`config.mk`:
```
export PLATFORM = ihp-sg13g2
export DESIGN_NAME = pid_sequencer
export DESIGN_NICKNAME = d
export VERILOG_FILES = /design/src/rtl/pid_sequencer.sv
export SDC_FILE = /design/constraint.sdc
export NUM_CORES = 1
export LEC_CHECK = 0
export BUFFER_PORTS_ARGS = -buffer_cell sg13g2_buf_4
export CORE_MARGIN = 35
export CORE_UTILIZATION = 50
export CTS_BUF_LIST = sg13g2_buf_8
export DETAILED_ROUTE_END_ITERATION = 6
export PLACE_DENSITY = 0.73
export SLEW_MARGIN = 25
export SYNTH_ARGS = -nofsm -noshare
export SYNTH_HDL_FRONTEND = slang
export SYNTH_SLANG_ARGS = --single-unit
```
`constraint.sdc`:
```
create_clock -name clk -period 8.4 [get_ports clk]
set_input_delay 0 -clock clk [delete_from_list [all_inputs] [get_ports clk]]
set_output_delay 0 -clock clk [all_outputs]
set_load 0.02 [all_outputs]
```
`src/rtl/pid_sequencer.sv`:
```
// PID front-end: latches one attitude sample, then computes P/I/D error terms
// for pitch, roll and yaw on a single shared arithmetic lane, one axis per cycle.
module pid_sequencer #(
  parameter int DW      = 24,
  parameter int I_LIMIT = 4194303
) (
  input  logic          clk,
  input  logic          rst_n,
  input  logic          arm,
  input  logic          s_valid,
  output logic          s_ready,
  input  logic [DW-1:0] meas_pitch,
  input  logic [DW-1:0] meas_roll,
  input  logic [DW-1:0] meas_yaw,
  input  logic [DW-1:0] sp_pitch,
  input  logic [DW-1:0] sp_roll,
  input  logic [DW-1:0] sp_yaw,
  output logic [DW-1:0] pitch_error,
  output logic [DW-1:0] roll_error,
  output logic [DW-1:0] yaw_error,
  output logic [DW-1:0] i_pitch_error,
  output logic [DW-1:0] i_roll_error,
  output logic [DW-1:0] i_yaw_error,
  output logic [DW-1:0] d_pitch_error,
  output logic [DW-1:0] d_roll_error,
  output logic [DW-1:0] d_yaw_error,
  output logic          cal_pid_en,
  output logic [2:0]    i_sat,
  output logic [15:0]   sample_cnt
);

  typedef enum logic {IDLE, CALC} state_e;

  localparam logic signed [DW:0] ILIM_P = (DW+1)'(I_LIMIT);
  localparam logic signed [DW:0] ILIM_N = -ILIM_P;

  state_e state_q, state_d;
  logic [1:0] axis_q, axis_d;

  logic [2:0][DW-1:0] sp_q, sp_d;
  logic [2:0][DW-1:0] meas_q, meas_d;
  logic [2:0][DW-1:0] err_q, err_d;
  logic [2:0][DW-1:0] i_q, i_d;
  logic [2:0][DW-1:0] d_q, d_d;
  logic [2:0][DW-1:0] prev_q, prev_d;
  logic [2:0]         i_sat_q, i_sat_d;
  logic               cal_q, cal_d;
  logic               first_q, first_d;
  logic [15:0]        cnt_q, cnt_d;

  logic [DW-1:0]      cur_sp, cur_meas, cur_i, cur_prev;
  logic signed [DW:0] e_wide, i_wide, d_wide;
  logic [DW-1:0]      e_new, i_new, d_new;
  logic               clamp_hi, clamp_lo;

  function automatic logic [DW-1:0] sat(input logic [DW:0] x);
    if (x[DW] != x[DW-1])
      return x[DW] ? {1'b1, {(DW-1){1'b0}}} : {1'b0, {(DW-1){1'b1}}};
    return x[DW-1:0];
  endfunction

  // Shared arithmetic lane, operands muxed by the axis being computed
  always_comb begin
    cur_sp   = '0;
    cur_meas = '0;
    cur_i    = '0;
    cur_prev = '0;
    for (int unsigned a = 0; a < 3; a++) begin
      if (axis_q == 2'(a)) begin
        cur_sp   = sp_q[a];
        cur_meas = meas_q[a];
        cur_i    = i_q[a];
        cur_prev = prev_q[a];
      end
    end
    e_wide   = $signed({cur_sp[DW-1], cur_sp}) - $signed({cur_meas[DW-1], cur_meas});
    e_new    = sat(e_wide);
    i_wide   = $signed({cur_i[DW-1], cur_i}) + $signed({e_new[DW-1], e_new});
    clamp_hi = i_wide > ILIM_P;
    clamp_lo = i_wide < ILIM_N;
    i_new    = clamp_hi ? ILIM_P[DW-1:0] : (clamp_lo ? ILIM_N[DW-1:0] : i_wide[DW-1:0]);
    d_wide   = $signed({e_new[DW-1], e_new}) - $signed({cur_prev[DW-1], cur_prev});
    d_new    = first_q ? '0 : sat(d_wide);
  end

  always_ff @(posedge clk) begin
    if (!rst_n) begin
      state_q <= IDLE;
      axis_q  <= '0;
      sp_q    <= '0;
      meas_q  <= '0;
      err_q   <= '0;
      i_q     <= '0;
      d_q     <= '0;
      prev_q  <= '0;
      i_sat_q <= '0;
      cal_q   <= 1'b0;
      first_q <= 1'b1;
      cnt_q   <= '0;
    end else begin
      state_q <= state_d;
      axis_q  <= axis_d;
      sp_q    <= sp_d;
      meas_q  <= meas_d;
      err_q   <= err_d;
      i_q     <= i_d;
      d_q     <= d_d;
      prev_q  <= prev_d;
      i_sat_q <= i_sat_d;
      cal_q   <= cal_d;
      first_q <= first_d;
      cnt_q   <= cnt_d;
    end
  end

  always_comb begin
    state_d = state_q;
    axis_d  = axis_q;
    if (!arm) begin
      state_d = IDLE;
      axis_d  = '0;
    end else begin
      case (state_q)
        IDLE: begin
          if (s_valid) begin
            state_d = CALC;
            axis_d  = '0;
          end
        end
        CALC: begin
          if (axis_q == 2'd2) begin
            state_d = IDLE;
            axis_d  = '0;
          end else begin
            axis_d = axis_q + 2'd1;
          end
        end
        default: begin
          state_d = IDLE;
          axis_d  = '0;
        end
      endcase
    end
  end

  // Disarm wins over everything except reset; sample_cnt survives a disarm
  always_comb begin
    sp_d    = sp_q;
    meas_d  = meas_q;
    err_d   = err_q;
    i_d     = i_q;
    d_d     = d_q;
    prev_d  = prev_q;
    i_sat_d = i_sat_q;
    cal_d   = 1'b0;
    first_d = first_q;
    cnt_d   = cnt_q;
    if (!arm) begin
      err_d   = '0;
      i_d     = '0;
      d_d     = '0;
      prev_d  = '0;
      i_sat_d = '0;
      first_d = 1'b1;
    end else if (state_q == IDLE) begin
      if (s_valid) begin
        sp_d   = {sp_yaw, sp_roll, sp_pitch};
        meas_d = {meas_yaw, meas_roll, meas_pitch};
      end
    end else begin
      for (int unsigned a = 0; a < 3; a++) begin
        if (axis_q == 2'(a)) begin
          err_d[a]   = e_new;
          i_d[a]     = i_new;
          d_d[a]     = d_new;
          prev_d[a]  = e_new;
          i_sat_d[a] = clamp_hi | clamp_lo;
        end
      end
      if (axis_q == 2'd2) begin
        cal_d   = 1'b1;
        cnt_d   = cnt_q + 16'd1;
        first_d = 1'b0;
      end
    end
  end

  assign s_ready       = (state_q == IDLE);
  assign pitch_error   = err_q[0];
  assign roll_error    = err_q[1];
  assign yaw_error     = err_q[2];
  assign i_pitch_error = i_q[0];
  assign i_roll_error  = i_q[1];
  assign i_yaw_error   = i_q[2];
  assign d_pitch_error = d_q[0];
  assign d_roll_error  = d_q[1];
  assign d_yaw_error   = d_q[2];
  assign cal_pid_en    = cal_q;
  assign i_sat         = i_sat_q;
  assign sample_cnt    = cnt_q;

endmodule

```
==> results of run 1 <==
[through the flow]
stage	utilization, %	hold WS [ns]	cell area [µm²]
2_1_floorplan	-	0.160	46300
3_3_place_gp	58.8	0.208	50500
3_5_place_dp	58.8	0.216	50500
4_1_cts	63.2	0.272	54200
5_1_grt	63.2	0.262	54200
6_report	63.2	0.285	54200
[synth_stat cells (3+ instances only)]
| cell type | number | area [µm²] |
|---|---|---|
| a21o_1 | 40 | 508 |
| a21oi_1 | 246 | 2230 |
| a221oi_1 | 38 | 552 |
| a22oi_1 | 99 | 1070 |
| and2_1 | 217 | 1970 |
| and3_1 | 12 | 152 |
| and4_1 | 5 | 72.6 |
| buf_1 | 246 | 1790 |
| buf_16 | 3 | 136 |
| buf_2 | 51 | 463 |
| buf_4 | 20 | 290 |
| buf_8 | 15 | 354 |
| dfrbpq_1 | 381 | 18700 |
| inv_1 | 53 | 288 |
| mux2_1 | 246 | 4460 |
| nand2_1 | 183 | 1330 |
| nand2b_1 | 61 | 553 |
| nand3_1 | 40 | 363 |
| nand3b_1 | 6 | 76.2 |
| nand4_1 | 22 | 240 |
| nor2_1 | 270 | 1960 |
| nor2b_1 | 52 | 472 |
| nor3_1 | 73 | 662 |
| nor4_1 | 16 | 174 |
| nor4_2 | 4 | 87.1 |
| o21ai_1 | 238 | 2160 |
| or2_1 | 36 | 327 |
| or3_1 | 13 | 165 |
| or4_1 | 6 | 87.1 |
| xnor2_1 | 93 | 1350 |
| xor2_1 | 27 | 392 |
[power by group]
| group | internal (µW) | switching (µW) |
|---|---|---|
| registers | 2510 | 19.2 |
| logic | 381 | 600 |
| clock network | 501 | 467 |
[registers in the layout (all words and copies together), names as in the netlist]
name           flops
sp_q              72
sample_cnt        16
d_roll_error      24
i_roll_error      23
cal_pid_en         1
state_q            1
i_sat              3
d_pitch_error     24
i_pitch_error     23
meas_q            72
d_yaw_error       24
prev_q            72
axis_q             2
first_q            1
i_yaw_error       23
[cells in the final DEF, fill, tap and decap left out, drive strengths merged]
master	Yosys	final
or4	6	6
xnor2	93	93
nand3b	6	6
nor2	272	272
and3	12	12
tiehi	1	381
nand4	22	22
nand2	184	184
nor4	20	20
o21ai	238	238
nor2b	54	54
buf	335	664
a21o	40	40
and2	217	217
a22oi	99	99
dfrbpq	381	381
nor3	73	73
a21oi	248	248
nand3	40	40
a221oi	38	38
xor2	27	27
or3	13	13
and4	5	5
or2	36	36
dlygate4sd3	0	148
nand2b	62	62
mux2	247	247
inv	54	56
[worst max-delay path by stage]
stage / start / endpoint
floorplan: axis_q[0]$_SDFFE_PN0P_ / i_pitch_error[20]$_SDFFE_PN0P_
global placement: axis_q[0]$_SDFFE_PN0P_ / i_roll_error[2]$_SDFFE_PN0P_
detailed placement: axis_q[0]$_SDFFE_PN0P_ / i_pitch_error[2]$_SDFFE_PN0P_
CTS: axis_q[0]$_SDFFE_PN0P_ / i_pitch_error[2]$_SDFFE_PN0P_
global route: axis_q[0]$_SDFFE_PN0P_ / i_pitch_error[2]$_SDFFE_PN0P_
finish: axis_q[0]$_SDFFE_PN0P_ / i_pitch_error[2]$_SDFFE_PN0P_
[worst reg2reg max path: cells and delay by family, from the launching register on]
kind / cells / stage delay [ns]
AO/OA/AOI/OAI: 11 / 2.08
AND/OR/NAND/NOR: 8 / 1.47
multiplexers: 1 / 0.21
flip-flops: 1 / 0.21
buffers and inverters: 12 / 2.32
[what timing repair did]
action,4_1_cts,5_1_grt
setup endpoints to repair,0,0
hold endpoints to repair,151,0
hold buffers,148,0
[metal layers]
metal | global-route usage, % | vias to the layer above
Metal1 | - | 11246
Metal2 | 28.5 | 10716
Metal3 | 18.3 | 955
Metal4 | 0.620 | 4
Metal5 | 0 | -
[cells by family (layout without fill, tap and decap cells)]
family / after synthesis / count (layout) / synth area share (%)
AOI/OAI and AO/OA: 663 / 663 / 15.1
xor gates and xnor gates: 120 / 120 / 4.00
buffers and inverters: 389 / 868 / 7.64
DFF: 381 / 381 / 42.9
muxes: 247 / 247 / 10.3
other: 1 / 381 / 0.0167
and+or+nand+nor: 1022 / 1022 / 20.1
[area by class of cell]
cell class | instances | area, µm² | share of cell area (%)
multi-input cells | 2052 | 21500 | 39.7
flip-flops and latches | 381 | 18700 | 34.4
repair buffers | 755 | 9610 | 17.7
tie cells | 381 | 2770 | 5.10
clock buffers | 57 | 1340 | 2.48
inverters | 54 | 296 | 0.545
clock inverters | 2 | 12.7 | 0.0234
==> results.txt, run 1 <==
Fin Setup TNS -> 0 ns
CP Depth -> 32
slew margin rel. -> 74.9%
Tightest Pin Transition -> 0.628 ns
dpl hpwl -> 99.4 mm
initial antenna violation count -> 1
RD Place Congestion -> 0.590
total global routing overflow -> 0
Num CTS Buffers -> 57
final worst-path cycle share -> 76.4%
Starting Density -> 50.8%
io pins -> 385
Largest stage delay, worst path -> 0.41 ns
Clk pin slew, worst setup/hold paths -> 0.03 ns
placed cells -> 3,475
NumNets Final -> 3,830
Root Driver -> buf_8
maximum vdd drop -> 2240 µV
Fillers -> 4,314
crit-path max FO -> 8
Syn Area/Cell -> 15.4 µm²
Synth Flop Type -> dfrbpq_1
most frequent CP cell -> buf_1
Static Leak -> 2.34 µW
largest net degree at the start of global routing -> 9
Clock Latency Late Sink -> 0.33 ns
post-synth cell types -> 39
first-pass GRT wire length -> 178 mm
Crit Path Class -> reg -> reg
unrepaired setup endpoints after global routing -> false
Final WS setup -> 1.98 ns
max-cap viol count -> 0
post-cts sizing count -> 0
post-place setup slack -> 2.12 ns
FF-to-FF Start -> axis_q[0]$_SDFFE_PN0P_
HP Class -> reg -> reg
die height -> 365 µm
Req. time, crit path -> 8.59 ns
slack of the worst reg-to-reg path -> 1.98 ns
crit path buf inv count -> 12
Netlist Area Pre-Place -> 43,500 µm²
Initial DRC Count -> 1,605
Cells after Synth -> 2,823
routed via count -> 22,921
CTS tree -> done
register area share after synthesis -> 42.9%
Post-route DRC -> 0
synthesized flop and latch total -> 381
Startpoint Class -> flop
# Taps -> 0
outcome -> finished clean
CP delay by family, top -> buffers and inverters
area grow syn2layout -> 24.6%
Crit Reg-Reg Endpoint -> i_pitch_error[2]$_SDFFE_PN0P_
Sink Count -> 381
wire length per cell -> 33.3 µm
Hold Path Stages -> 2
Max H-tree Level -> 3
row cnt -> 77
top sig layer -> Metal5
f_max -> 0.156 GHz
Die ar. -> 133,000 µm²
critical path's slowest cell -> a221oi_1
CP arrival -> 6.60 ns
Power Density -> 82.5 nW/µm²
Setup crit end kind -> flop
YS warnings -> 1
diodes inserted -> 0
post-route ant nets -> 0
Core Region -> 85,800 µm²
setup repair bufs after CTS -> 0
DR WL Metal3 -> 54.0 mm
Metal4 WL -> 6.77 mm
GRT Overall Usage -> 11.6%
clock buffer depth -> 3
FF-to-FF path depth -> 32
fin crit period -> 6.42 ns
drt via density -> 6.23
skew final -> 0.0146 ns
final non-filler cell total -> 3,682
WL Metal2 -> 61.7 mm
share of post-route cells with drive strength above 1 -> 12.4%
Pwr Total -> 4480 µW
Slew Limit Fails -> 0
Port Buffer Count -> 384
# setup viols final -> 0
final hold violation count -> 0
Min-Delay Endpoint -> d_yaw_error[13]$_SDFFE_PN0P_
max-fanout violation count -> 0
Die Wd -> 365 µm
vias in the first global route -> 22,432
Routed WL -> 123 mm
First-pass DRT Iterations -> 5
Hold Crit Start -> d_yaw_error[13]$_SDFFE_PN0P_
No activity file was read; power rests on OpenSTA's default activity.
==> run 2, diff against run 1 <==
- PLACE_DENSITY: 0.73 -> 0.76
- clock period: 8.4 -> 5.4 ns (I/O delays scaled with it)
==> run 2 against run 1 <==
Net effect:
- cell count up 1.1%
- clock skew rose by 0.011 ns
- sequential power increased by 55%
- first-iteration DRC count decreased by 0.44%
- power increased by 56%
- register-to-register slack worse by 1.7 ns
- sequential cell count unchanged
- fmax grew 26%
- design area is 0.76% higher
- combinational power is 58% higher
- utilization is 0.48 points higher
==> results.txt, run 2 (same netlist as run 1, synthesis figures left out) <==
outcome -> finished clean
First-pass DRT Iterations -> 5
Num CTS Buffers -> 57
vias in the first global route -> 22,452
Routed WL -> 123 mm
Largest regs -> meas_q: 72 flops, prev_q: 72 flops, sp_q: 72 flops
most frequent CP cell -> buf_1
Req. time, crit path -> 5.58 ns
routed via count -> 23,211
Fillers -> 4,249
skew final -> 0.0257 ns
Port Buffer Count -> 384
dpl hpwl -> 99.9 mm
Final WS setup -> 0.298 ns
Crit Reg-Reg Endpoint -> i_pitch_error[19]$_SDFFE_PN0P_
Root Driver -> buf_8
Startpoint Class -> flop
most common cell after layout, fill and taps aside -> buf_4
f_max -> 0.196 GHz
wire length per cell -> 33.2 µm
CP delay by family, top -> compound AO/OA/AOI/OAI gates
placed cells -> 3,486
crit path buf inv count -> 8
slew margin rel. -> 69.5%
die height -> 365 µm
Initial DRC Count -> 1,598
Sw Ratio -> 24.1%
final non-filler cell total -> 3,721
first-pass GRT wire length -> 178 mm
clock buffer depth -> 3
Setup crit end kind -> flop
NumNets Final -> 3,868
most frequent cells in the layout -> buf_4, dfrbpq_1, tiehi
Max H-tree Level -> 3
drt via density -> 6.24
Net Sw Power -> 1680 µW
Power Density -> 128 nW/µm²
final hold violation count -> 0
CTS tree -> done
Slew Limit Fails -> 0
Post-route DRC -> 0
io pins -> 385
max-cap viol count -> 0
Min-Delay Endpoint -> meas_q[39]$_SDFFE_PN0P_
Die Wd -> 365 µm
initial antenna violation count -> 0
total global routing overflow -> 0
Clock power frac -> 21.5%
largest net degree at the start of global routing -> 9
Largest stage delay, worst path -> 0.29 ns
Clock Latency Late Sink -> 0.34 ns
Tightest Pin Transition -> 0.764 ns
share of post-route cells with drive strength above 1 -> 12.8%
Int Power -> 5300 µW
Static Leak -> 2.33 µW
Hold Crit Start -> rst_n
power share of the combinational group -> 22.2%
critical path's slowest cell -> dfrbpq_1
post-route ant nets -> 0
final worst-path cycle share -> 94.5%
Sink Count -> 381
# Taps -> 0
slack of the worst reg-to-reg path -> 0.30 ns
max-fanout violation count -> 0
Crit Path Class -> reg -> reg
diodes inserted -> 0
row cnt -> 77
Starting Density -> 50.8%
FF-to-FF path depth -> 29
Clk pin slew, worst setup/hold paths -> 0.03 ns
Hold Path Stages -> 3
RD Place Congestion -> 0.586
Core Region -> 85,800 µm²
GRT Overall Usage -> 11.6%
Die ar. -> 133,000 µm²
HP Class -> in -> reg
post-place setup slack -> 0.160 ns
# setup viols final -> 0
FF-to-FF Start -> axis_q[0]$_SDFFE_PN0P_
CP arrival -> 5.28 ns
maximum vdd drop -> 8260 µV
area grow syn2layout -> 25.5%
fin crit period -> 5.10 ns
Flop pwr share -> 56.4%
crit-path max FO -> 8
run 2: worst register-to-register path, delay by kind of cell (launching register included):
family / cells / stage delay [ns]
mux: 2 / 0.31
simple gates: 7 / 1.07
buf+inv: 8 / 1.23
flops: 1 / 0.29
compound gates: 12 / 2.06
run 2: worst max path at each step:
stage                           startpoint  depth (start not counted)                              to
detailed placement  axis_q[0]$_SDFFE_PN0P_                         25   i_pitch_error[0]$_SDFFE_PN0P_
global route        axis_q[0]$_SDFFE_PN0P_                         30  i_pitch_error[17]$_SDFFE_PN0P_
floorplan           axis_q[0]$_SDFFE_PN0P_                         36  i_pitch_error[20]$_SDFFE_PN0P_
CTS                 axis_q[0]$_SDFFE_PN0P_                         25   i_pitch_error[0]$_SDFFE_PN0P_
global placement    axis_q[0]$_SDFFE_PN0P_                         25    d_roll_error[2]$_SDFFE_PN0P_
finish              axis_q[0]$_SDFFE_PN0P_                         29  i_pitch_error[19]$_SDFFE_PN0P_
run 2: cell type report:
type                       count  area [µm²]  area share [%]
clock inverter                 3        16.3          0.0299
clock buffer                  57        1340            2.46
multi-input combinational   2052       21600            39.5
tie                          381        2770            5.06
sequential                   381       18700            34.2
inverter                      54         296           0.541
timing repair buffer         793       10000            18.3
run 2: power groups by stage:
stage	combinational (µW)	sequential [µW]	clock, µW
floorplan	1050	3970	0
global placement	1360	3970	0
detailed placement	1400	3970	0
CTS	1480	3930	1490
global route	1660	3940	1590
finish	1550	3930	1500
run 2: per-layer routing:
layer,up-vias,part of all wire [%],wire [µm],global-route usage [%]
Metal4,15,5.4,6720,0.428
Metal5,-,0.062,77,0
Metal2,10870,51,63300,29.1
Metal3,1025,43,53300,18.0
Metal1,11301,-,-,-
run 2: what timing repair did:
item,CTS,global route
setup buffers,0,26
endpoints found under the hold margin,147,0
setup endpoints to repair,0,136
hold buffers,149,0
resized for setup,0,8
run 2: stage by stage:
step	setup TNS [ns]	utilization (%)	area [µm²]	power (µW)	hold slack, ns
after floorplan	0	-	46300	5020	0.160
after global placement	0	59.0	50600	5330	0.241
after global routing	-0.118	63.7	54600	7190	0.00669
after CTS	0	63.4	54400	6900	0.000788
after detailed placement	0	59.0	50600	5370	0.239
final	0	63.7	54600	6980	0.0589
==> run 3, diff against run 2 <==
- BUFFER_PORTS_ARGS: -buffer_cell sg13g2_buf_4 -> unset
- CAP_MARGIN: unset -> 20
- CORE_MARGIN: 35 -> 25
- DONT_BUFFER_PORTS: unset -> 1
- PLACE_DENSITY: 0.76 -> 0.71
==> run 3 against run 2 <==
Net effect:
- first-iteration DRC count up 6.1%
- power shrank 1.0%
- utilization is 6.4 points lower
- clock skew is 0.010 ns lower
- setup slack improved by 0.025 ns
- sequential share of layout area grew 3.9 points
- design area fell by 10%
- critical endpoint is now i_pitch_error[3]$_SDFFE_PN0P_
- wire length down 3.4%
- largest cell class unchanged
==> results.txt, run 3 (same netlist as run 1, synthesis figures left out) <==
outcome -> finished clean
vias in the first global route -> 21,061
post-route ant nets -> 0
Post-route DRC -> 0
Clock Latency Late Sink -> 0.33 ns
routed via count -> 22,069
Multi-input gate area -> 21,500 µm²
RD Place Congestion -> 0.589
Int Power -> 5230 µW
Static Leak -> 2.56 µW
drt via density -> 6.59
crit path buf inv count -> 5
Largest stage delay, worst path -> 0.38 ns
crit-path max FO -> 8
largest net degree at the start of global routing -> 161
Starting Density -> 50.8%
max-cap viol count -> 0
total global routing overflow -> 0
Fillers -> 4,531
# Taps -> 0
row cnt -> 77
Max H-tree Level -> 3
area grow syn2layout -> 12.8%
Root Driver -> buf_8
NumNets Final -> 3,492
Net Sw Power -> 1680 µW
Req. time, crit path -> 5.58 ns
fin crit period -> 5.08 ns
dpl hpwl -> 93.4 mm
Sink Count -> 381
Sw Ratio -> 24.3%
skew final -> 0.0154 ns
maximum vdd drop -> 2180 µV
CTS tree -> done
First-pass DRT Iterations -> 4
CP arrival -> 5.26 ns
Largest regs -> meas_q: 72 flops, prev_q: 72 flops, sp_q: 72 flops
Setup crit end kind -> flop
clock buffer depth -> 3
# setup viols final -> 0
Fin Setup TNS -> 0 ns
Core Region -> 85,600 µm²
WHS -> 0.0238 ns
Clock power frac -> 21.9%
max-fanout violation count -> 0
Clk pin slew, worst setup/hold paths -> 0.03 ns
share of post-route cells with drive strength above 1 -> 2.72%
die height -> 345 µm
most frequent cells in the layout -> dfrbpq_1, tiehi, nor2_1
first-pass GRT wire length -> 168 mm
io pins -> 385
Die Wd -> 345 µm
CP delay by family, top -> compound AO/OA/AOI/OAI gates
Power Density -> 141 nW/µm²
FF/Latch Area -> 18,700 µm²
critical path's slowest cell -> a221oi_1
final instance area -> 49,100 µm²
slew margin rel. -> 73.6%
Num CTS Buffers -> 57
final hold violation count -> 0
Crit Path Class -> reg -> reg
Die ar. -> 119,000 µm²
Slew Limit Fails -> 0
Routed WL -> 119 mm
Flop pwr share -> 57.1%
HP Class -> in -> reg
Initial DRC Count -> 1,696
f_max -> 0.197 GHz
wire length per cell -> 35.6 µm
final worst-path cycle share -> 94.0%
Tightest Pin Transition -> 0.663 ns
dpl cell area -> 44,900 µm²
GRT Overall Usage -> 12.5%
power share of the combinational group -> 21.0%
Port Buffer Count -> 0
initial antenna violation count -> 0
Startpoint Class -> flop
-- run 3: worst paths after layout --
kind                                 start                            end  slack [ns]  depth (start not counted)
max                 axis_q[0]$_SDFFE_PN0P_  i_pitch_error[3]$_SDFFE_PN0P_        0.32                         25
min                                    arm     sample_cnt[0]$_SDFFE_PN0P_        0.02                          3
max reg2reg         axis_q[0]$_SDFFE_PN0P_  i_pitch_error[3]$_SDFFE_PN0P_        0.32                         25
min reg2reg  d_roll_error[15]$_SDFFE_PN0P_  d_roll_error[15]$_SDFFE_PN0P_        0.35                          2
-- run 3: per-stage QoR --
| step | std cells | setup slack, ns | utilization (%) | total power, µW |
|---|---|---|---|---|
| finish | 3349 | 0.322 | 57.3 | 6910 |
| global route | 3344 | -0.0231 | 57.3 | 7130 |
| CTS | 3292 | 0.176 | 56.8 | 6830 |
| detailed placement | 3086 | 0.207 | 52.4 | 5280 |
| global placement | 3086 | 0.380 | 52.4 | 5250 |
| floorplan | 3203 | 1.64 | - | 5020 |
-- run 3: area by class of cell --
class / instances / share of cell area, %
clock inverters: 2 / 0.0259
diodes: 5 / 0.0554
clock buffers: 57 / 2.74
repair buffers: 417 / 9.07
inverters: 54 / 0.602
flip-flops and latches: 381 / 38.0
tie cells: 381 / 5.63
multi-input cells: 2052 / 43.9
-- run 3: per-layer routing --
metal | routed length (µm) | GRT usage [%]
Metal5 | 145 | 0
Metal4 | 7640 | 0.772
Metal3 | 52600 | 19.9
Metal2 | 58900 | 30.3
-- run 3: worst min-delay path, stage by stage --
cell and delay (ns):
and2_1 0.13, xor2_1 0.09, and2_1 0.08
-- run 3: power by group through the flow --
| stage | Clock [µW] | Sequential (µW) | Combinational [µW] |
|---|---|---|---|
| final | 1510 | 3950 | 1450 |
| after detailed placement | 0 | 3990 | 1290 |
| after global placement | 0 | 3990 | 1260 |
| after CTS | 1500 | 3950 | 1380 |
| after floorplan | 0 | 3970 | 1050 |
| after global routing | 1620 | 3950 | 1560 |
-- run 3: timing repair --
action / CTS / global route
hold buffers: 147 / 0
setup endpoints to repair: 0 / 92
hold endpoints to repair: 164 / 0
resized for setup: 0 / 1
setup buffers: 0 / 25
